The PDK used here is ASAP7 with modified .lib files: the timing, capacitance and power values were changed, while the .lef, .gds and wire RC files are unchanged. All results below are for the modified .lib, and differ from what the original PDK gives.

[config.mk]
export PLATFORM = asap7
export DESIGN_NAME = uart_sample_tx_flat
export DESIGN_NICKNAME = d
export VERILOG_FILES = /design/src/rtl/uart_sample_tx_if.sv /design/src/rtl/uart_sample_tx.sv /design/src/flat_wrapper.sv
export SDC_FILE = /design/constraint.sdc
export NUM_CORES = 1
export LEC_CHECK = 0
export BUFFER_PORTS_ARGS = -buffer_cell BUFx2_ASAP7_75t_R
export CAP_MARGIN = 40
export CORE_ASPECT_RATIO = 0.6
export CORE_MARGIN = 2
export CORE_UTILIZATION = 43
export CORNER = TC
export CTS_CLUSTER_DIAMETER = 25
export DETAILED_ROUTE_END_ITERATION = 8
export SKIP_LAST_GASP = 1
export SLEW_MARGIN = 20
export SYNTH_ARGS = -nofsm -noshare
export SYNTH_HDL_FRONTEND = slang
export SYNTH_SLANG_ARGS = --single-unit
export TC_NLDM_LIB_FILES = /design/modified/asap7sc7p5t_AO_RVT_TT_nldm_211120.lib /design/modified/asap7sc7p5t_INVBUF_RVT_TT_nldm_220122.lib /design/modified/asap7sc7p5t_OA_RVT_TT_nldm_211120.lib /design/modified/asap7sc7p5t_SIMPLE_RVT_TT_nldm_211120.lib /design/modified/asap7sc7p5t_SEQ_RVT_TT_nldm_220123.lib
[constraint.sdc]
# times in ps, capacitances in fF
create_clock -name clk -period 330 [get_ports clk]
set_clock_uncertainty 10 [all_clocks]
set_input_delay 16.5 -clock clk [delete_from_list [all_inputs] [get_ports clk]]
set_output_delay 16.5 -clock clk [all_outputs]
set_load 1 [all_outputs]
[src/rtl/uart_sample_tx_if.sv]
// Sample handshake between the audio engine and the UART serialiser.
// The engine side is the master (strobe + data); the serialiser is the slave (ready).
interface uart_sample_tx_if;
  logic [15:0] sample_in;
  logic        sample_valid;
  logic        sample_ready;

  modport master (output sample_in, output sample_valid, input sample_ready);
  modport slave  (input sample_in, input sample_valid, output sample_ready);
endinterface

[src/rtl/uart_sample_tx.sv]
// Generic synchronous FIFO with occupancy count; head word is presented combinationally.
// Latency: a push is visible at dout on the cycle after the pushing edge.
// Backpressure: push ignored when full, pop ignored when empty; caller gates with full/empty.
module fifo #(
  parameter int WIDTH = 16,
  parameter int DEPTH = 4
) (
  input  logic             clk,
  input  logic             rst,
  input  logic             push,
  input  logic [WIDTH-1:0] din,
  input  logic             pop,
  output logic [WIDTH-1:0] dout,
  output logic             full,
  output logic             empty
);
  localparam int AW = $clog2(DEPTH);
  localparam int CW = AW + 1;
  localparam logic [CW-1:0] FULL_CNT = CW'(DEPTH);

  logic [WIDTH-1:0] mem [DEPTH];
  logic [AW-1:0]    wptr, rptr;
  logic [CW-1:0]    count;
  logic             do_push, do_pop;

  assign full    = (count == FULL_CNT);
  assign empty   = (count == '0);
  assign do_push = push && !full;
  assign do_pop  = pop && !empty;
  assign dout    = mem[rptr];

  always_ff @(posedge clk) begin
    if (rst) begin
      wptr  <= '0;
      rptr  <= '0;
      count <= '0;
    end else begin
      if (do_push) begin
        mem[wptr] <= din;
        wptr      <= wptr + AW'(1);
      end
      if (do_pop) rptr <= rptr + AW'(1);
      case ({do_push, do_pop})
        2'b10:   count <= count + CW'(1);
        2'b01:   count <= count - CW'(1);
        default: count <= count;
      endcase
    end
  end
endmodule

// Queues 16-bit audio samples and sends each as an 8N1 frame: sync, MSB, LSB.
// Latency: sample written at edge N is popped at N+1; start bit appears on ftdi_tx from N+2.
// Backpressure: sample_ready drops when the FIFO is full; strobes seen then are counted in drop_cnt.
module uart_sample_tx #(
  parameter int          CLK_DIV    = 104,
  parameter logic [7:0]  SYNC_BYTE  = 8'hA5,
  parameter int          FIFO_DEPTH = 4
) (
  input  logic               clk,
  input  logic               rst,
  uart_sample_tx_if.slave    smp,
  output logic               ftdi_tx,
  output logic               busy,
  output logic [7:0]         drop_cnt
);
  localparam logic [15:0] DIV_LAST = 16'(CLK_DIV - 1);

  typedef enum logic [1:0] {IDLE, START, DATA, STOP} state_t;

  state_t      state;
  logic [15:0] timer;
  logic [2:0]  bit_idx;
  logic [1:0]  byte_idx;
  logic [7:0]  shift;
  logic [15:0] hold;

  logic        fifo_full, fifo_empty;
  logic [15:0] fifo_head;
  logic        push, pop, bit_end;

  assign bit_end          = (timer == DIV_LAST);
  assign smp.sample_ready = !fifo_full && !rst;
  assign push             = smp.sample_valid && smp.sample_ready;
  // The pop must coincide with the edge that loads hold, so it mirrors the FSM's load conditions.
  assign pop = !rst && !fifo_empty &&
               ((state == IDLE) || (state == STOP && bit_end && byte_idx == 2'd2));

  fifo #(.WIDTH(16), .DEPTH(FIFO_DEPTH)) u_fifo (
    .clk   (clk),
    .rst   (rst),
    .push  (push),
    .din   (smp.sample_in),
    .pop   (pop),
    .dout  (fifo_head),
    .full  (fifo_full),
    .empty (fifo_empty)
  );

  always_ff @(posedge clk) begin
    if (rst) begin
      state    <= IDLE;
      timer    <= '0;
      bit_idx  <= '0;
      byte_idx <= '0;
      shift    <= '0;
      hold     <= '0;
      ftdi_tx  <= 1'b1;
      busy     <= 1'b0;
      drop_cnt <= '0;
    end else begin
      // Line level follows the state one cycle later, so each bit lasts exactly CLK_DIV cycles.
      ftdi_tx <= (state == START) ? 1'b0 : (state == DATA) ? shift[0] : 1'b1;
      busy    <= !fifo_empty || (state != IDLE);
      if (smp.sample_valid && !smp.sample_ready && drop_cnt != 8'hFF)
        drop_cnt <= drop_cnt + 8'd1;

      case (state)
        IDLE: begin
          timer <= '0;
          if (!fifo_empty) begin
            hold     <= fifo_head;
            byte_idx <= 2'd0;
            shift    <= SYNC_BYTE;
            state    <= START;
          end
        end
        START: begin
          if (bit_end) begin
            timer   <= '0;
            bit_idx <= '0;
            state   <= DATA;
          end else begin
            timer <= timer + 16'd1;
          end
        end
        DATA: begin
          if (bit_end) begin
            timer <= '0;
            shift <= shift >> 1;
            if (bit_idx == 3'd7) state <= STOP;
            else bit_idx <= bit_idx + 3'd1;
          end else begin
            timer <= timer + 16'd1;
          end
        end
        STOP: begin
          if (bit_end) begin
            timer <= '0;
            if (byte_idx < 2'd2) begin
              byte_idx <= byte_idx + 2'd1;
              shift    <= (byte_idx == 2'd0) ? hold[15:8] : hold[7:0];
              state    <= START;
            end else if (!fifo_empty) begin
              hold     <= fifo_head;
              byte_idx <= 2'd0;
              shift    <= SYNC_BYTE;
              state    <= START;
            end else begin
              state <= IDLE;
            end
          end else begin
            timer <= timer + 16'd1;
          end
        end
        default: state <= IDLE;
      endcase
    end
  end
endmodule

[src/flat_wrapper.sv]
// flat-port wrapper written by rule: the top's interface ports become plain ports
module uart_sample_tx_flat 
#(
  parameter int          CLK_DIV    = 104,
  parameter logic [7:0]  SYNC_BYTE  = 8'hA5,
  parameter int          FIFO_DEPTH = 4
)
  (clk, rst, ftdi_tx, busy, drop_cnt, smp_sample_in, smp_sample_valid, smp_sample_ready);
  uart_sample_tx_if smp_i ();
  input  logic clk;
  input  logic rst;
  output logic ftdi_tx;
  output logic busy;
  output logic [7:0] drop_cnt;
  input wire logic [$bits(smp_i.sample_in)-1:0] smp_sample_in;
  input wire logic [$bits(smp_i.sample_valid)-1:0] smp_sample_valid;
  output wire logic [$bits(smp_i.sample_ready)-1:0] smp_sample_ready;
  assign smp_i.sample_in = smp_sample_in;
  assign smp_i.sample_valid = smp_sample_valid;
  assign smp_sample_ready = smp_i.sample_ready;
  uart_sample_tx #(.CLK_DIV(CLK_DIV), .SYNC_BYTE(SYNC_BYTE), .FIFO_DEPTH(FIFO_DEPTH)) u_core (.clk(clk), .rst(rst), .smp(smp_i), .ftdi_tx(ftdi_tx), .busy(busy), .drop_cnt(drop_cnt));
endmodule
[asap7_excerpts/config.mk]
# Excerpt of asap7/config.mk
# A value set with ?= is a default, which the design's own settings replace.
export DONT_USE_CELLS          = *x1p*_ASAP7* *xp*_ASAP7*
export DONT_USE_CELLS          += SDF* ICG*
export IO_PLACER_H             ?= M4
export IO_PLACER_V             ?= M5
export PLACE_DENSITY ?= 0.60
export MIN_ROUTING_LAYER       ?= M2
export MIN_CLK_ROUTING_LAYER   ?= M4
export MAX_ROUTING_LAYER       ?= M7
[asap7_excerpts/tech.lef]
# Excerpt of asap7/lef/asap7_tech_1x_201209.lef
LAYER M1
  TYPE ROUTING ;
  DIRECTION VERTICAL ;
  PITCH 0.036 ;
  WIDTH 0.018 ;
END M1
LAYER M2
  TYPE ROUTING ;
  DIRECTION HORIZONTAL ;
  WIDTH 0.018 ;
  PITCH 0.045 0.036 ;
END M2
LAYER M3
  TYPE ROUTING ;
  DIRECTION VERTICAL ;
  PITCH 0.036 ;
  WIDTH 0.018 ;
END M3
LAYER M4
  TYPE ROUTING ;
  DIRECTION HORIZONTAL ;
  PITCH 0.048 ;
  WIDTH 0.024 ;
END M4
LAYER M5
  TYPE ROUTING ;
  DIRECTION VERTICAL ;
  PITCH 0.048 ;
  WIDTH 0.024 ;
END M5
LAYER M6
  TYPE ROUTING ;
  DIRECTION HORIZONTAL ;
  PITCH 0.064 ;
  WIDTH 0.032 ;
END M6
LAYER M7
  TYPE ROUTING ;
  DIRECTION VERTICAL ;
  PITCH 0.064 ;
  WIDTH 0.032 ;
  TYPE ROUTING ;
  DIRECTION VERTICAL ;
END M7
# Excerpt of asap7/lef/asap7sc7p5t_28_R_1x_220121a.lef
SITE asap7sc7p5t
  CLASS CORE ;
  SIZE 0.054 BY 0.270 ;
END asap7sc7p5t
[asap7_excerpts/setRC.tcl]
# Excerpt of asap7/setRC.tcl
# Resistance in kohm and capacitance in fF, per um of wire. Final timing uses extracted values instead.
set_layer_rc -layer M2 -resistance 4.62311E-02 -capacitance 1.84542E-01
set_layer_rc -layer M3 -resistance 3.63251E-02 -capacitance 1.53955E-01
set_layer_rc -layer M4 -resistance 2.03083E-02 -capacitance 1.89434E-01
set_layer_rc -layer M5 -resistance 1.93005E-02 -capacitance 1.71593E-01
set_layer_rc -layer M6 -resistance 1.18619E-02 -capacitance 1.76146E-01
set_layer_rc -layer M7 -resistance 1.25311E-02 -capacitance 1.47030E-01
set_wire_rc -signal -resistance 3.23151E-02 -capacitance 1.73323E-01
set_wire_rc -clock -resistance 5.13971E-02 -capacitance 1.44549E-01
[asap7_excerpts/modified/cells.lib]
/* modified .lib: these are not the original PDK's values */
/* An excerpt, not the whole library; the values are the modified ones that the flow read. Cells:
   for some kinds of gate, the type with the most total area after synthesis (run 1). It also covers
   part of the worst setup path after synthesis (run 1). Some of that path's arcs have their delay
   table, with only the index points near the path's slews and loads. Where several tables fit an
   arc's edges, the slowest sets its delay; tables that set no delay on this path are left out.
   Further tables are examples, with their first few index points only. All files have the units and
   conditions of the first. Other cells, attributes and tables are omitted. */
/* /design/modified/asap7sc7p5t_AO_RVT_TT_nldm_211120.lib (modified) */
library (asap7sc7p5t_AO_RVT_TT_nldm_211120) {
  delay_model : table_lookup;
  capacitive_load_unit (1,ff);
  leakage_power_unit : "1pW";
  time_unit : "1ps";
  voltage_unit : "1V";
  input_threshold_pct_fall : 50;
  input_threshold_pct_rise : 50;
  nom_voltage : 0.7;
  output_threshold_pct_fall : 50;
  output_threshold_pct_rise : 50;
  slew_lower_threshold_pct_fall : 10;
  slew_lower_threshold_pct_rise : 10;
  slew_upper_threshold_pct_fall : 90;
  slew_upper_threshold_pct_rise : 90;
  lu_table_template (delay_template_7x7_x1) {
    variable_1 : input_net_transition;
    variable_2 : total_output_net_capacitance;
  }
  cell (AO21x1_ASAP7_75t_R) {
    area : 0.08748;
    leakage_power () {
      value : 84.9331;
    }
    pin (Y) {
      direction : output;
      function : "(A1 * A2) + (B)";
      timing () {
        related_pin : "A1";
        timing_sense : positive_unate;
        timing_type : combinational;
        cell_rise (delay_template_7x7_x1) {
          index_1 ("5, 10, 20");
          index_2 ("0.72, 1.44");
          values ( \
            "15.3139, 18.3197", \
            "16.3315, 19.3358", \
            "18.2006, 21.2081" \
          );
        }
      }
    }
    pin (A1) {
      direction : input;
      capacitance : 0.539344;
    }
    pin (A2) {
      direction : input;
      capacitance : 0.552919;
    }
    pin (B) {
      direction : input;
      capacitance : 0.553615;
    }
  }
}
/* /design/modified/asap7sc7p5t_INVBUF_RVT_TT_nldm_220122.lib (modified) */
library (asap7sc7p5t_INVBUF_RVT_TT_nldm_211120) {
  lu_table_template (delay_template_7x7_x1) {
    variable_1 : input_net_transition;
    variable_2 : total_output_net_capacitance;
  }
  cell (BUFx2_ASAP7_75t_R) {
    area : 0.0729;
    leakage_power () {
      value : 113.234;
    }
    pin (Y) {
      direction : output;
      function : "A";
    }
    pin (A) {
      direction : input;
      capacitance : 0.411395;
    }
  }
  cell (BUFx3_ASAP7_75t_R) {
    area : 0.08748;
    pin (Y) {
      direction : output;
      function : "A";
      timing () {
        related_pin : "A";
        timing_sense : positive_unate;
        timing_type : combinational;
        cell_fall (delay_template_7x7_x1) {
          index_1 ("10, 20, 40");
          index_2 ("2.88, 5.76");
          values ( \
            "22.8287, 26.9992", \
            "26.9024, 31.0498", \
            "33.9189, 38.2039" \
          );
        }
      }
    }
    pin (A) {
      direction : input;
      capacitance : 0.484784;
    }
  }
  cell (INVx1_ASAP7_75t_R) {
    area : 0.04374;
    leakage_power () {
      value : 26.6026;
    }
    pin (Y) {
      direction : output;
      function : "!A";
      timing () {
        related_pin : "A";
        timing_sense : negative_unate;
        timing_type : combinational;
        cell_rise (delay_template_7x7_x1) {
          index_1 ("5, 10");
          index_2 ("0.72, 1.44, 2.88");
          values ( \
            "6.28551, 8.95554, 14.1737", \
            "7.91642, 10.5705, 15.7547" \
          );
        }
      }
    }
    pin (A) {
      direction : input;
      capacitance : 0.452547;
    }
  }
}
/* /design/modified/asap7sc7p5t_OA_RVT_TT_nldm_211120.lib (modified) */
library (asap7sc7p5t_OA_RVT_TT_nldm_211120) {
  lu_table_template (delay_template_7x7_x1) {
    variable_1 : input_net_transition;
    variable_2 : total_output_net_capacitance;
  }
  power_lut_template (power_template_7x7_x1) {
    variable_1 : input_transition_time;
    variable_2 : total_output_net_capacitance;
  }
  cell (OA211x2_ASAP7_75t_R) {
    area : 0.11664;
    leakage_power () {
      value : 106.159;
    }
    pin (Y) {
      direction : output;
      function : "(A1 * B * C) + (A2 * B * C)";
      timing () {
        related_pin : "A1";
        timing_sense : positive_unate;
        timing_type : combinational;
        cell_rise (delay_template_7x7_x1) {
          index_1 ("5, 10, 20");
          index_2 ("1.44, 2.88");
          values ( \
            "26.5702, 30.7987", \
            "27.9933, 32.2271", \
            "31.1193, 35.3378" \
          );
        }
      }
      internal_power () {
        related_pin : "C";
        when : "(!A1 * A2 * B)";
        rise_power (power_template_7x7_x1) {
          index_1 ("5, 10");
          index_2 ("1.44, 2.88, 5.76");
          values ( \
            "0.180626, 0.18656, 0.19414", \
            "0.178735, 0.184801, 0.192902" \
          );
        }
      }
    }
    pin (A1) {
      direction : input;
      capacitance : 0.473449;
    }
    pin (A2) {
      direction : input;
      capacitance : 0.501401;
    }
    pin (B) {
      direction : input;
      capacitance : 0.381998;
    }
    pin (C) {
      direction : input;
      capacitance : 0.39232;
    }
  }
}
/* /design/modified/asap7sc7p5t_SIMPLE_RVT_TT_nldm_211120.lib (modified) */
library (asap7sc7p5t_SIMPLE_RVT_TT_nldm_211120) {
  lu_table_template (delay_template_7x7_x1) {
    variable_1 : input_net_transition;
    variable_2 : total_output_net_capacitance;
  }
  power_lut_template (power_template_7x7_x1) {
    variable_1 : input_transition_time;
    variable_2 : total_output_net_capacitance;
  }
  cell (AND2x4_ASAP7_75t_R) {
    area : 0.1458;
    pin (Y) {
      direction : output;
      function : "(A * B)";
      timing () {
        related_pin : "B";
        timing_sense : positive_unate;
        timing_type : combinational;
        cell_rise (delay_template_7x7_x1) {
          index_1 ("10, 20, 40");
          index_2 ("2.88, 5.76");
          values ( \
            "29.0576, 34.2131", \
            "33.663, 38.8054", \
            "40.7125, 45.9837" \
          );
        }
      }
    }
    pin (A) {
      direction : input;
      capacitance : 0.808028;
    }
    pin (B) {
      direction : input;
      capacitance : 0.779269;
    }
  }
  cell (AND3x1_ASAP7_75t_R) {
    area : 0.08748;
    leakage_power () {
      value : 50.38;
    }
    pin (Y) {
      direction : output;
      function : "(A * B * C)";
    }
    pin (A) {
      direction : input;
      capacitance : 0.465906;
    }
    pin (B) {
      direction : input;
      capacitance : 0.436882;
    }
    pin (C) {
      direction : input;
      capacitance : 0.436309;
    }
  }
  cell (NAND2x1_ASAP7_75t_R) {
    area : 0.08748;
    leakage_power () {
      value : 63.8648;
    }
    pin (Y) {
      direction : output;
      function : "(!A) + (!B)";
      timing () {
        related_pin : "A";
        timing_sense : negative_unate;
        timing_type : combinational;
        cell_rise (delay_template_7x7_x1) {
          index_1 ("5, 10, 20");
          index_2 ("0.72, 1.44, 2.88");
          values ( \
            "13.1789, 16.9435, 24.286", \
            "15.3575, 19.2456, 26.5636", \
            "20.0034, 23.8182, 31.2269" \
          );
        }
      }
      internal_power () {
        related_pin : "B";
        rise_power (power_template_7x7_x1) {
          index_1 ("5, 10");
          index_2 ("0.72, 1.44");
          values ( \
            "0.333499, 0.346766", \
            "0.320379, 0.330773" \
          );
        }
      }
    }
    pin (A) {
      direction : input;
      capacitance : 0.881263;
    }
    pin (B) {
      direction : input;
      capacitance : 0.881395;
    }
  }
  cell (NOR2x1_ASAP7_75t_R) {
    area : 0.08748;
    leakage_power () {
      value : 50.0583;
    }
    pin (Y) {
      direction : output;
      function : "(!A * !B)";
      timing () {
        related_pin : "A";
        timing_sense : negative_unate;
        timing_type : combinational;
        cell_rise (delay_template_7x7_x1) {
          index_1 ("5, 10");
          index_2 ("0.72, 1.44");
          values ( \
            "15.8584, 20.6524", \
            "18.4276, 23.2594" \
          );
        }
      }
    }
    pin (A) {
      direction : input;
      capacitance : 0.831129;
    }
    pin (B) {
      direction : input;
      capacitance : 0.844259;
    }
  }
  cell (OR3x1_ASAP7_75t_R) {
    area : 0.08748;
    leakage_power () {
      value : 95.8229;
    }
    pin (Y) {
      direction : output;
      function : "(A) + (B) + (C)";
    }
    pin (A) {
      direction : input;
      capacitance : 0.449547;
    }
    pin (B) {
      direction : input;
      capacitance : 0.420327;
    }
    pin (C) {
      direction : input;
      capacitance : 0.420544;
    }
  }
  cell (OR4x1_ASAP7_75t_R) {
    area : 0.10206;
    pin (Y) {
      direction : output;
      function : "(A) + (B) + (C) + (D)";
      timing () {
        related_pin : "B";
        timing_sense : positive_unate;
        timing_type : combinational;
        cell_fall (delay_template_7x7_x1) {
          index_1 ("5, 10, 20, 40");
          index_2 ("0.72, 1.44, 2.88, 5.76");
          values ( \
            "36.3983, 40.7107, 47.7196, 59.4145", \
            "37.4765, 41.8, 48.7908, 60.4897", \
            "39.7885, 44.1005, 51.0905, 62.7985", \
            "44.7075, 49.005, 56.038, 67.7329" \
          );
        }
      }
      timing () {
        related_pin : "D";
        timing_sense : positive_unate;
        timing_type : combinational;
        cell_fall (delay_template_7x7_x1) {
          index_1 ("20, 40");
          index_2 ("0.72, 1.44, 2.88");
          values ( \
            "41.9219, 46.2458, 53.2388", \
            "45.5389, 49.8501, 56.8077" \
          );
        }
      }
    }
    pin (A) {
      direction : input;
      capacitance : 0.453093;
    }
    pin (B) {
      direction : input;
      capacitance : 0.41941;
    }
    pin (C) {
      direction : input;
      capacitance : 0.416311;
    }
    pin (D) {
      direction : input;
      capacitance : 0.431096;
    }
  }
  cell (OR5x1_ASAP7_75t_R) {
    area : 0.11664;
    pin (Y) {
      direction : output;
      function : "(A) + (B) + (C) + (D) + (E)";
      timing () {
        related_pin : "B";
        timing_sense : positive_unate;
        timing_type : combinational;
        cell_fall (delay_template_7x7_x1) {
          index_1 ("40, 80");
          index_2 ("0.72, 1.44");
          values ( \
            "50.7277, 55.4811", \
            "58.9202, 63.8802" \
          );
        }
      }
    }
    pin (A) {
      direction : input;
      capacitance : 0.392662;
    }
    pin (B) {
      direction : input;
      capacitance : 0.356947;
    }
    pin (C) {
      direction : input;
      capacitance : 0.355685;
    }
    pin (D) {
      direction : input;
      capacitance : 0.356163;
    }
    pin (E) {
      direction : input;
      capacitance : 0.384517;
    }
  }
  cell (XNOR2x2_ASAP7_75t_R) {
    area : 0.16038;
    leakage_power () {
      value : 132.461;
    }
    pin (Y) {
      direction : output;
      function : "(A * B) + (!A * !B)";
    }
    pin (A) {
      direction : input;
      capacitance : 0.972655;
    }
    pin (B) {
      direction : input;
      capacitance : 0.940348;
    }
  }
  cell (XOR2x2_ASAP7_75t_R) {
    area : 0.16038;
    pin (Y) {
      direction : output;
      function : "(A * !B) + (!A * B)";
      timing () {
        related_pin : "B";
        timing_sense : negative_unate;
        timing_type : combinational;
        when : "A";
        cell_rise (delay_template_7x7_x1) {
          index_1 ("20, 40, 80");
          index_2 ("1.44, 2.88");
          values ( \
            "60.0056, 66.0319", \
            "69.349, 75.4798", \
            "82.6825, 88.7055" \
          );
        }
      }
    }
    pin (A) {
      direction : input;
      capacitance : 0.920837;
    }
    pin (B) {
      direction : input;
      capacitance : 0.972031;
    }
  }
}
/* /design/modified/asap7sc7p5t_SEQ_RVT_TT_nldm_220123.lib (modified) */
library (asap7sc7p5t_SEQ_RVT_TT_nldm_220123) {
  lu_table_template (delay_template_7x7) {
    variable_1 : input_net_transition;
    variable_2 : total_output_net_capacitance;
  }
  power_lut_template (passive_power_template_7x1) {
    variable_1 : input_transition_time;
  }
  cell (DFFHQNx1_ASAP7_75t_R) {
    area : 0.2916;
    leakage_power () {
      value : 220.548;
    }
    pin (QN) {
      direction : output;
      function : "IQN";
      timing () {
        related_pin : "CLK";
        timing_sense : non_unate;
        timing_type : rising_edge;
        cell_fall (delay_template_7x7) {
          index_1 ("5, 10");
          index_2 ("2.88, 5.76");
          values ( \
            "63.6605, 77.0809", \
            "65.5377, 78.9586" \
          );
        }
      }
    }
    pin (CLK) {
      direction : input;
      capacitance : 0.346557;
      internal_power () {
        when : "(!D * !QN)";
        fall_power (passive_power_template_7x1) {
          index_1 ("5, 10");
          values ( \
            "0.889447, 0.884128" \
          );
        }
      }
    }
    pin (D) {
      direction : input;
      capacitance : 0.40794;
    }
    ff (IQN,IQNN) {
      clocked_on : "CLK";
      next_state : "!D";
    }
  }
}
The following results are with the modified .lib, not the original.
Word level (Yosys, flattened, before mapping)
Memories as Yosys holds them, arrays and structs flattened. A register that Yosys moved wholly into a read port is not among the register bits.
Index checks and enable logic that the tools add are counted.

cells by class
  add/subtract/negate cells = 8
  magnitude comparators = 1
  eq/ne operators = 17
  muxes and demuxes = 36
  reduce and logical (&&, ||, !) cells = 30

operators with widths
  operator                                               count
  2-to-1 mux 16 bit                                      4
  one-hot mux 16 bit (2 select lines)                    2
  2-to-1 mux 8 bit                                       5
  one-hot mux 8 bit (3 select lines)                     1
  2-to-1 mux 2 bit                                       11
  adder 16 x 1 -> 16 bit, second input constant          1
  equality test 16 x 7 -> 1 bit, second input constant   1
  one-hot mux 3 bit (2 select lines)                     2
  logical AND 1 bit                                      10
  2-to-1 mux 3 bit                                       3
  adder 8 x 1 -> 8 bit, second input constant            1
  equality test 2 bit, second input constant             4
  inequality test 2 bit, second input constant           4
  inequality test 8 bit, second input constant           1
  one-hot mux 2 bit (4 select lines)                     1
  nonzero test 2 bit                                     4
  adder 2 x 1 -> 2 bit, second input constant            3
  adder 3 x 1 -> 3 bit, second input constant            2
  equality test 3 bit, second input constant             2
  2-to-1 mux 1 bit                                       6
  inequality test 2 x 1 -> 1 bit, second input constant  3
  AND reduction 3 bit                                    2
  AND reduction 5 bit                                    1
  equality test 2 x 1 -> 1 bit, second input constant    2
  11 further kinds                                       16

word-level totals
  register bits = 64
  memory bits (writable) = 64
  input port bits = 19
  output and inout port bits = 11
  logic and storage cells = 105
  memories kept = 1

memories
  memory             depth  width  rd ports  clocked after memory_dff  write ports  line                  source
  u_core.u_fifo.mem  4      16     1         1                         1            uart_sample_tx.sv:21  logic [WIDTH-1:0] mem [DEPTH];

Logic depth before layout (Yosys ltp)
Gate-level depths: netlist (run 1).

  depth in word-level cells = 8
  depth in mapped cells = 7
  gate-level depth less buffers = 5

Hierarchy
Synthesis (run 1) repeated with hierarchy kept, for this count alone.

unflattened totals
  cells, all modules = 717
  area, all modules = 91.140 µm²

by module, submodules not included
  module          times used  cells an instance  area an instance (µm²)  seq. area each (µm²)
  fifo            1           404                50.257                  21.287
  uart_sample_tx  1           313                40.882                  16.621

Worst setup path before layout (run 1)
No wires, ideal clock.

  path kind = register -> register
  start point = reg u_core.timer[1]
  end point = reg u_core.timer[15]
  library setup time = 20.5 ps
  arrival time = 322.5 ps
  required time = 299.5 ps
  slack = -23.0 ps
  stages on the path, launching flop included = 7
  buffers on the path = 1
  clock period less this slack = 353.0 ps
  path through = DFFHQNx1 OR5x1 BUFx3 OR4x1 OR4x1 XOR2x2 AND2x4

between the ends
  word-level cells in the longest chain between the ends = 3
  elaborated cells between the ends (all ways) = 4
  those cells by class = add/sub (1); eq/ne (1); mux (2)

RTL lines
  item                                                                            line                                                                 source
  start: declaration                                                              uart_sample_tx.sv:72                                                 logic [15:0] timer;
  start signal: assignment                                                        uart_sample_tx.sv:134                                                timer <= timer + 16'd1;
  start signal: assignment                                                        uart_sample_tx.sv:144                                                timer <= timer + 16'd1;
  start signal: assignment                                                        uart_sample_tx.sv:163                                                timer <= timer + 16'd1;
  adder 16 x 1 -> 16 bit / equality test 16 x 7 -> 1 bit (equally long branches)  -
  2-to-1 mux 16 bit *                                                             uart_sample_tx.sv:129, uart_sample_tx.sv:138, uart_sample_tx.sv:148
  one-hot mux 16 bit (2 select lines) *                                           uart_sample_tx.sv:118                                                case (state)

Mark *: on every way between the ends. The rest lies on a longest branch, timed or not.
A chain may end at the register's enable or synchronous reset.

Final worst setup path (run 1)
  start point = reg u_core.timer[3]
  end point = reg u_core.state[1]

between the ends
  word-level cells in the longest chain between the ends = 3
  elaborated cells between the ends (all ways) = 5
  those cells by class = eq/ne (4); reduce/logical (1)

RTL lines
  item                                      line                   source
  equality test 16 x 7 -> 1 bit *           uart_sample_tx.sv:82   assign bit_end = (timer == DIV_LAST);
  inequality test 2 x 1 -> 1 bit (no line)  -
  AND reduction 5 bit (no line) *           -
  end signal: assignment                    uart_sample_tx.sv:102  state <= IDLE;
  end signal: assignment                    uart_sample_tx.sv:125  state <= START;
  end signal: assignment                    uart_sample_tx.sv:132  state <= DATA;
  end: declaration                          uart_sample_tx.sv:71   state_t state;

Marks and branches as above.

The excerpt's cells in the synthesized netlist (run 1)
instances and area
  cell type                      count  total area (µm²)
  DFFHQNx1                       130    37.908
  NAND2x1                        105    9.185
  OA211x2                        37     4.316
  NOR2x1                         45     3.937
  AO21x1                         43     3.762
  AND3x1                         34     2.974
  INVx1                          67     2.931
  OR3x1                          32     2.799
  BUFx2                          33     2.406
  XNOR2x2                        5      0.802
  AND2x4                         5      0.729
  OR4x1                          5      0.510
  BUFx3                          5      0.437
  XOR2x2                         2      0.321
  OR5x1                          2      0.233
  types not in the excerpt (25)  145    16.898
  total                          695    90.148

Cell delays on the worst setup path before layout (run 1)
No wires, ideal clock.

launch
  path kind = register -> register
  launch clock arrival = 0.0 ps

arc by arc
  cell type  arc      transitions  input slew (ps)  fanout  output load (fF)  cell delay (ps)  arrival at the output (ps)
  DFFHQNx1   CLK->QN  rise->fall   0.0              5       3.73              65.7             65.7
  OR5x1      B->Y     fall->fall   43.5             1       0.48              49.9             115.6
  BUFx3      A->Y     fall->fall   15.4             7       3.84              26.4             142.1
  OR4x1      B->Y     fall->fall   14.9             5       2.55              48.3             190.4
  OR4x1      D->Y     fall->fall   28.2             2       1.39              47.4             237.8
  XOR2x2     B->Y     fall->rise   20.2             1       0.78              57.3             295.1
  AND2x4     B->Y     rise->rise   16.0             1       0.41              27.4             322.5

end of the path
  arrival time = 322.5 ps
  required time = 299.5 ps
  slack = -23.0 ps

The following results are with the modified .lib, not the original.
==> metrics.txt, run 1 <==
status=finished with violations; GRT Overall Usage=0.0621; worst voltage drop across the vdd grid=0.00681 V; switching part of the total power=0.207; count of max-cap constraint violations=0; adder-cell share of the synthesized area=0; latest clock arrival within the worst-skew pair=around 85 ps; detailed-placement wirelength estimate=1200 µm; fraction of the mapped netlist area in compound gates=0.196; final non-filler cell area=109 µm²; cell chosen for the clock root=BUFx4_ASAP7_75t_R; tightest hold margin=roughly 3.9 ps; Syn Area/Cell=~0.13 µm²; clock buffers created by TritonCTS=17; most common cell in the netlist=DFFHQNx1_ASAP7_75t_R; upper clock frequency limit=approximately 3.0 GHz; iteration count of the initial detailed-routing pass=4; CTS tree=built; Mapped Area=90.1 µm²; startpoint of the lowest-slack hold path=smp_sample_in[1]; worst slack after detailed placement=-11.4 ps; number of DRC violations after detailed-routing iteration 0=about 160; combinational fraction of design power=0.292; maximum number of pins on one net before global-route repair=34; routability congestion estimate from global placement=0.553; instance count after placement with tap cells included=between 800 and 900; post-DR wirelength/cell=approximately 1.9 µm; worst-path fanout max=8; Leakage Power=approximately 81 nW; Die Outline Area=roughly 350 µm²; class of the most critical setup path=reg -> reg; combinational family with the most area after synthesis=simple AND/OR/NAND/NOR gates; worst r2r src=u_core.timer[3]; part of the power in registers=0.507; Nets=about 860; clock-pin slew of the registers on the worst-case setup and hold paths=around 15 ps; part of the total power dissipated in the clock network=0.201; overall via count from detail_route=about 6,500; core area=between 200 and 250 µm²; count of antenna diodes in the layout=0; reg2reg end=u_core.state[1]; worst hold path class=in -> reg; final worst setup slack=-1.37 ps; row count=40; placed inst area=between 90 and 100 µm²; chip height=15.2 µm; I/O pin count=30; synth cell count leaders=DFFHQNx1_ASAP7_75t_R (130), NAND2x1_ASAP7_75t_R (105), INVx1_ASAP7_75t_R (67); count of unique library cells instantiated by Yosys=40; count of endpoints failing setup in the final report=1; number of global-route vias before repair=approximately 6,000; relative slew slack=0.677; area share of xor/xnor cells in the synthesized design=0.0163; Pins Over Slew Limit=0; count of buffers inserted at the top-level ports=29; setup slack, reg-to-reg=-1 ps; capturing element type of the critical path=register; Cell Pwr Density=between 20,000 and 25,000 nW/µm²; count of synthesis-stage warnings from yosys=1; largest cells by area after synthesis=DFFHQNx1_ASAP7_75t_R (42%), NAND2x1_ASAP7_75t_R (10%), OA211x2_ASAP7_75t_R (4.8%), OA21x2_ASAP7_75t_R (4.5%), NOR2x1_ASAP7_75t_R (4.4%); net switching power=about 480 µW; Remaining DRCs=0; Hold EP=u_core.u_fifo.mem[0][1]; min Tclk post-route=approximately 330 ps; data arrival time at the worst-slack endpoint=between 400 and 500 ps; total congestion overflow after global routing=0; Syn Nets=slightly above 700; Syn-to-layout area delta=20.7%; number of cells on the worst reg-to-reg path=6; count of antenna-violating nets left after detailed routing=0; buffer levels on the longest clock path=2; starting density of the core=0.448; violated checks=setup timing; final std cells w/o fill=roughly 940; area share of the largest cell type after synthesis=0.421; final hold violation count=0; nature of the critical path startpoint=register; proportion of synthesized chip area in sequential cells=0.421; flop and latch count out of synthesis=130; Sinks on Clock Net=between 100 and 150; biggest area consumer among synthesized cells=DFFHQNx1_ASAP7_75t_R; cell depth of the worst hold path=5; Detailed Route WL=approximately 1800 µm; wire length of the first global-routing pass=roughly 2800 µm; routed via count divided by cell count=between 6 and 7; share of post-route cells with drive strength above 1=0.421; instance count of the mapped netlist=around 700; overall power after layout=2.31 mW; floorplan die width=22.7 µm; Least-Margin Pin Slew=~100 ps; async set or reset register ratio after synthesis=0; Required @ worst endpoint=401 ps; most used flip-flop cell after synthesis=DFFHQNx1_ASAP7_75t_R; unrepaired setup endpoints after global routing=true; post-synthesis simple-gate area fraction=0.295; Internal=approximately 1.8 mW; htree depth=4; final worst path period share=1.00
## critical path: stages (launching register included)
cell and delay, ps:
DFFHQNx1_ASAP7_75t_R 58, AND4x2_ASAP7_75t_R 62, AND3x1_ASAP7_75t_R 42, BUFx6f_ASAP7_75t_R 26, AND3x1_ASAP7_75t_R 40, XNOR2x2_ASAP7_75t_R 60, AND2x4_ASAP7_75t_R 28
## layout by cell type (no fill, tap or decap), types with 7 or more instances in the layout
cell type	instances
AO21x1_ASAP7_75t_R	42
BUFx2_ASAP7_75t_R	99
OR3x1_ASAP7_75t_R	32
AND3x2_ASAP7_75t_R	15
BUFx3_ASAP7_75t_R	65
AND2x2_ASAP7_75t_R	19
INVx1_ASAP7_75t_R	67
OAI21x1_ASAP7_75t_R	7
BUFx10_ASAP7_75t_R	21
DFFHQNx1_ASAP7_75t_R	129
OA211x2_ASAP7_75t_R	37
AND3x1_ASAP7_75t_R	34
OR2x2_ASAP7_75t_R	11
OA21x2_ASAP7_75t_R	40
BUFx6f_ASAP7_75t_R	8
NOR2x1_ASAP7_75t_R	44
NAND2x1_ASAP7_75t_R	103
## cells by family after synthesis
group,after synthesis
AOI/OAI and AO/OA,157
xor gates and xnor gates,9
buffers and inverters,110
DFF,130
and+or+nand+nor,289
## per-stage QoR
stage | TNS, ps | utilization
2_1_floorplan | -109 | -
3_3_place_gp | -36.7 | 0.481
3_5_place_dp | -66.0 | 0.481
4_1_cts | -6.33 | 0.533
5_1_grt | -128 | 0.541
6_report | -1.37 | 0.541
## power groups by stage
stage	clock [mW]	combinational [mW]	sequential (mW)
after detailed placement	0	0.681	1.19
after CTS	0.471	0.705	1.17
final	0.464	0.675	1.17
after global placement	0	0.675	1.19
after floorplan	0	0.603	1.19
after global routing	0.486	0.708	1.18
## worst max path at each step
stage                    start                    end  slack (ps)  cells after the start
3_5_place_dp   u_core.timer[3]  u_core.u_fifo.rptr[1]         -11                      6
6_report       u_core.timer[3]        u_core.state[1]          -1                      6
5_1_grt        u_core.timer[3]        u_core.state[1]         -11                      6
4_1_cts        u_core.timer[2]         u_core.hold[0]          -2                      6
3_3_place_gp   u_core.timer[3]  u_core.u_fifo.rptr[1]         -11                      6
2_1_floorplan  u_core.timer[1]       u_core.timer[15]         -20                      6
## per-layer routing
metal | vias to the layer above | GRT usage | routed length (µm)
M7 | - | 0 | 0
M6 | 0 | 0 | 0
M5 | 0 | 0.0203 | 49
M4 | 44 | 0.0184 | 109
M3 | 255 | 0.109 | 749
M2 | 3542 | 0.157 | 842
M1 | 2639 | - | -
## registers in the layout, indices dropped and copies added (netlist names), named ones only
register / count
u_core.timer: 16
u_core.busy: 1
u_core.u_fifo.count: 3
u_core.u_fifo.mem: 64
u_core.ftdi_tx: 1
u_core.u_fifo.rptr: 2
u_core.shift: 8
u_core.bit_idx: 3
u_core.state: 2
u_core.hold: 16
u_core.u_fifo.wptr: 2
u_core.drop_cnt: 8
u_core.byte_idx: 2
## final cells by class
| type | instances | area (µm²) |
|---|---|---|
| fillers | 1033 | 92.4 |
| multi-input cells | 455 | 46.4 |
| flip-flops and latches | 130 | 37.9 |
| repair buffers | 172 | 14.1 |
| clock buffers | 22 | 4.39 |
| inverters | 67 | 2.93 |
| well taps | 80 | 2.33 |
| clock inverters | 9 | 0.816 |
## timing repair
item,in CTS,in global routing
pin swaps,1,8
setup buffers,5,10
gates cloned,0,1
endpoints found under the hold margin,73,5
setup endpoints to repair,15,59
hold buffers,67,4
gates resized for setup,1,5
(Power assumes the default switching activity.)
==> inputs of run 2 (changes only) <==
==> constraint.sdc (replaced) <==
# times in ps, capacitances in fF
create_clock -name clk -period 330 [get_ports clk]
set_clock_uncertainty 10 [all_clocks]
set_input_delay 33 -clock clk [delete_from_list [all_inputs] [get_ports clk]]
set_output_delay 33 -clock clk [all_outputs]
set_load 1 [all_outputs]
The following results are with the modified .lib, not the original.
==> metrics.txt, run 2 (synthesis gave the netlist of run 1 again) <==
status=finished with violations; violated checks=setup timing; wire length of the first global-routing pass=2790 µm; final worst setup slack=-1.29 ps; unrepaired setup endpoints after global routing=true; buffer levels on the longest clock path=2; switching part of the total power=0.207; maximum number of pins on one net before global-route repair=34; register with the most flip-flops=u_core.u_fifo.mem; crit path cell chain=AND4x2 -> AND3x1 -> BUFx6f -> AND3x1 -> XNOR2x2 -> AND2x4; upper clock frequency limit=about 3 GHz; net switching power=between 400 and 500 µW; part of the power in registers=0.506; detailed-placement wirelength estimate=between 1000 and 1500 µm; final worst path period share=1.00; nature of the critical path startpoint=register; overall via count from detail_route=6,406; final non-filler cell area=roughly 110 µm²; number of flip-flops in the largest register=64; htree depth=4; Syn-to-layout area delta=19.7%; Pins Over Slew Limit=0; min Tclk post-route=roughly 330 ps; cell depth of the worst hold path=5; Nets=847; cell type of the slowest stage on the worst timing path=AND4x2_ASAP7_75t_R; clock-pin slew of the registers on the worst-case setup and hold paths=around 15 ps; Cell Pwr Density=roughly 21,000 nW/µm²; combinational fraction of design power=0.293; worst hold path class=in -> reg; chip height=15.2 µm; worst voltage drop across the vdd grid=approximately 0.0068 V; Die Outline Area=approximately 350 µm²; number of stages on the worst setup path=6; cell repeated most along the worst path=AND3x1_ASAP7_75t_R; largest registers=u_core.u_fifo.mem (64), u_core.hold (16), u_core.timer (16); iteration count of the initial detailed-routing pass=4; capturing element type of the critical path=register; cell type group with the largest total delay on the critical path=simple AND/OR/NAND/NOR gates; post-DR wirelength/cell=roughly 1.9 µm; latest clock arrival within the worst-skew pair=86 ps; worst-path fanout max=8; Detailed Route WL=roughly 1700 µm; overall power after layout=approximately 2.3 mW; Internal=about 1.8 mW; setup TNS=-1.29 ps; routed via count divided by cell count=approximately 7; final hold violation count=0; data arrival time at the worst-slack endpoint=about 400 ps; most used cells in the layout excluding fill and tap cells=DFFHQNx1_ASAP7_75t_R (129), NAND2x1_ASAP7_75t_R (102), BUFx2_ASAP7_75t_R (83); part of the total power dissipated in the clock network=0.201; count of antenna diodes in the layout=0; count of antenna-violating nets left after detailed routing=0; GRT Overall Usage=0.0618; Leakage Power=between 80 and 90 nW; count of buffers inserted at the top-level ports=29; core area=around 200 µm²; share of post-route cells with drive strength above 1=0.412; floorplan die width=22.7 µm; relative slew slack=0.689; count of endpoints failing setup in the final report=1; worst path bufs/invs=1; total congestion overflow after global routing=0; starting density of the core=0.448; number of DRC violations after detailed-routing iteration 0=about 170; placed inst area=between 90 and 100 µm²; cell chosen for the clock root=BUFx4_ASAP7_75t_R; count of max-cap constraint violations=0; Remaining DRCs=0; I/O pin count=30; clock buffers created by TritonCTS=17; number of global-route vias before repair=approximately 6,000; routability congestion estimate from global placement=~0.55; row count=40; leading cell type in the layout, fill and taps excluded=DFFHQNx1_ASAP7_75t_R; class of the most critical setup path=reg -> reg; Required @ worst endpoint=401 ps; number of cells on the worst reg-to-reg path=6; fin util=0.536; CTS tree=built; CP peak stage delay=62 ps; worst slack after detailed placement=-11.4 ps; Least-Margin Pin Slew=about 100 ps; Sinks on Clock Net=130
## run 2: cell types whose count changed in the layout (fill, tap and decap cells not counted)
cell | before | now
AND2x2_ASAP7_75t_R | 19 | 18
AND2x4_ASAP7_75t_R | 5 | 6
BUFx2_ASAP7_75t_R | 99 | 83
BUFx3_ASAP7_75t_R | 65 | 66
NAND2x1_ASAP7_75t_R | 103 | 102
NAND2x2_ASAP7_75t_R | 2 | 3
## run 2: power groups by stage
stage	Combinational [mW]	Clock, mW	Sequential (mW)
floorplan	0.603	0	1.19
global placement	0.675	0	1.19
detailed placement	0.681	0	1.19
CTS	0.706	0.471	1.17
global route	0.711	0.486	1.18
finish	0.677	0.464	1.17
## run 2: per-layer routing
layer,track usage,routed length (µm)
M2,0.157,828
M3,0.108,731
M4,0.0187,123
M5,0.0204,48
M6,0,0
M7,0,0
## run 2: final cells by class
type	count	area [µm²]
Tap cell	80	2.33
Clock inverter	9	0.816
Sequential cell	130	37.9
Clock buffer	22	4.39
Multi-Input combinational cell	455	46.5
Inverter	67	2.93
Timing Repair Buffer	157	13.0
Fill cell	1027	93.3
## run 2: through the flow
stage          hold WS (ps)  instances
2_1_floorplan          28.1        695
3_3_place_gp           47.2        818
3_5_place_dp           47.8        818
4_1_cts              0.0516        910
5_1_grt                12.8        920
6_report               15.8        920
## run 2: what timing repair did
item                                    CTS  global route
hold buffers                             54             1
setup buffers                             8             8
pin swaps                                 1             8
hold endpoints to repair                 68             1
cloned                                    0             1
endpoints found under the setup margin   15            60
resized for setup                         2             6
## run 2: worst paths after layout
kind,startpoint,slack [ps],end
worst max-delay path,u_core.timer[3],-1,u_core.state[1]
worst min-delay path,smp_sample_valid,16,u_core.drop_cnt[0]
worst max register to register,u_core.timer[3],-1,u_core.state[1]
worst min register to register,u_core.drop_cnt[7],47,u_core.drop_cnt[7]
## run 2: worst register-to-register path, delay by kind of cell, from the launching register on
kind	cells	stage delay, ps
xor+xnor	1	60
buf+inv	1	26
flops	1	58
simple gates	4	174
==> inputs of run 3 (changes only) <==
--- a/config.mk
+++ b/config.mk
@@ -5,7 +5,6 @@
 export SDC_FILE = /design/constraint.sdc
 export NUM_CORES = 1
 export LEC_CHECK = 0
-export BUFFER_PORTS_ARGS = -buffer_cell BUFx2_ASAP7_75t_R
 export CAP_MARGIN = 40
 export CORE_ASPECT_RATIO = 0.6
 export CORE_MARGIN = 2
@@ -13,6 +12,8 @@
 export CORNER = TC
 export CTS_CLUSTER_DIAMETER = 25
 export DETAILED_ROUTE_END_ITERATION = 8
+export DONT_BUFFER_PORTS = 1
+export GPL_ROUTABILITY_DRIVEN = 0
 export SKIP_LAST_GASP = 1
 export SLEW_MARGIN = 20
 export SYNTH_ARGS = -nofsm -noshare
The following results are with the modified .lib, not the original.
==> metrics.txt, run 3 (synthesis gave the netlist of run 1 again) <==
min Tclk post-route=about 340 ps; final hold violation count=0; final worst path period share=1.02; cell chosen for the clock root=BUFx4_ASAP7_75t_R; relative slew slack=0.649; fin util=0.538; final worst setup slack=-5.40 ps; status=finished with violations; Nets=845; buffer levels on the longest clock path=2; chip height=between 15 and 20 µm; final std cells w/o fill=slightly above 900; register with the most flip-flops=u_core.u_fifo.mem; CTS tree=built; largest registers=u_core.u_fifo.mem (64), u_core.hold (16), u_core.timer (16); violated checks=setup timing; wire length of the first global-routing pass=between 2000 and 3000 µm; clock-pin slew of the registers on the worst-case setup and hold paths=about 15 ps; most used cells in the layout excluding fill and tap cells=DFFHQNx1_ASAP7_75t_R (129), NAND2x1_ASAP7_75t_R (104), BUFx2_ASAP7_75t_R (85); htree depth=4; worst hold path class=in -> reg; count of max-cap constraint violations=0; class of the most critical setup path=reg -> reg; Cell Pwr Density=approximately 22,000 nW/µm²; Pins Over Slew Limit=0; number of flip-flops in the largest register=64; core area=approximately 200 µm²; Syn-to-layout area delta=20.0%; maximum number of pins on one net before global-route repair=between 40 and 50; post-DR wirelength/cell=between 2 and 2.5 µm; share of post-route cells with drive strength above 1=0.416; leading cell type in the layout, fill and taps excluded=DFFHQNx1_ASAP7_75t_R; count of buffers inserted at the top-level ports=0; routed via count divided by cell count=around 7.1; worst-path fanout max=8; Detailed Route WL=1840 µm; count of endpoints failing setup in the final report=12; nature of the critical path startpoint=register; capturing element type of the critical path=register; Remaining DRCs=0; unrepaired setup endpoints after global routing=true; I/O pin count=30; worst voltage drop across the vdd grid=between 0.008 and 0.009 V; latest clock arrival within the worst-skew pair=approximately 86 ps; number of global-route vias before repair=just under 6,000; number of DRC violations after detailed-routing iteration 0=164; Die Outline Area=~350 µm²; floorplan die width=22.7 µm; clock buffers created by TritonCTS=17; Leakage Power=between 80 and 90 nW; Least-Margin Pin Slew=112 ps; Sinks on Clock Net=130; total congestion overflow after global routing=0; instance count after placement with tap cells included=790; tightest hold margin=approximately 6.6 ps; count of antenna diodes in the layout=0; GRT Overall Usage=0.0651; count of antenna-violating nets left after detailed routing=0; row count=40; overall via count from detail_route=about 6,500; Required @ worst endpoint=~400 ps; starting density of the core=0.448; data arrival time at the worst-slack endpoint=around 400 ps; upper clock frequency limit=2.98 GHz; iteration count of the initial detailed-routing pass=6; detailed-placement wirelength estimate=between 1000 and 1500 µm
==> run 3: cell types whose count changed in the layout (fill, tap and decap cells not counted), sizes merged <==
cell	before	now
INV	76	70
BUF	179	181
==> run 3: final cells by class <==
class,instances,area (µm²)
Clock buffer,26,4.62
Fill cell,966,93.0
Multi-Input combinational cell,455,46.8
Sequential cell,130,37.9
Tap cell,80,2.33
Inverter,67,2.93
Timing Repair Buffer,155,13.4
Clock inverter,3,0.233
==> run 3: worst max-delay path: stages (launching register included) <==
cell	delay, ps
DFFHQNx1_ASAP7_75t_R	59
AND4x2_ASAP7_75t_R	60
AND3x1_ASAP7_75t_R	43
BUFx6f_ASAP7_75t_R	25
AND3x1_ASAP7_75t_R	39
XNOR2x2_ASAP7_75t_R	60
AND2x4_ASAP7_75t_R	28
==> run 3: report_power, final <==
| part | internal [mW] | total (mW) | switching (mW) |
|---|---|---|---|
| sequential | 1.09 | 1.18 | 0.0918 |
| combinational | 0.499 | 0.757 | 0.258 |
| clock | 0.304 | 0.446 | 0.143 |
==> run 3: metal layers <==
metal,up-vias,wire (µm),track usage
M2,3507,840,0.165
M1,2605,-,-
M4,44,174,0.0270
M5,0,35,0.0129
M3,340,792,0.115
M6,0,0,0
M7,-,0,0
==> run 3: stage by stage <==
stage          instance area (µm²)  total power, mW  setup slack (ps)  setup TNS, ps
2_1_floorplan                 90.6             1.79             -20.0           -109
3_3_place_gp                  94.9             1.86             -5.65          -36.2
3_5_place_dp                  94.9             1.86             -8.09           -106
4_1_cts                        106             2.34             -5.58          -9.33
5_1_grt                        108             2.45             -13.4           -276
6_report                       108             2.38             -5.40          -32.9
==> run 3: worst paths after layout <==
path              slack (ps)  cells after the start            endpoint                from
setup / recovery          -5                      6     u_core.state[1]    u_core.timer[14]
hold / removal             7                      3      u_core.ftdi_tx                 rst
setup reg to reg          -5                      6     u_core.state[1]    u_core.timer[14]
hold reg to reg           48                      1  u_core.drop_cnt[7]  u_core.drop_cnt[7]
==> run 3: timing repair <==
item	4_1_cts	5_1_grt
pin swaps	7	10
setup endpoints to repair	22	55
gates cloned	0	4
setup buffers	5	8
hold endpoints to repair	81	1
resized for setup	3	24
hold buffers	79	1
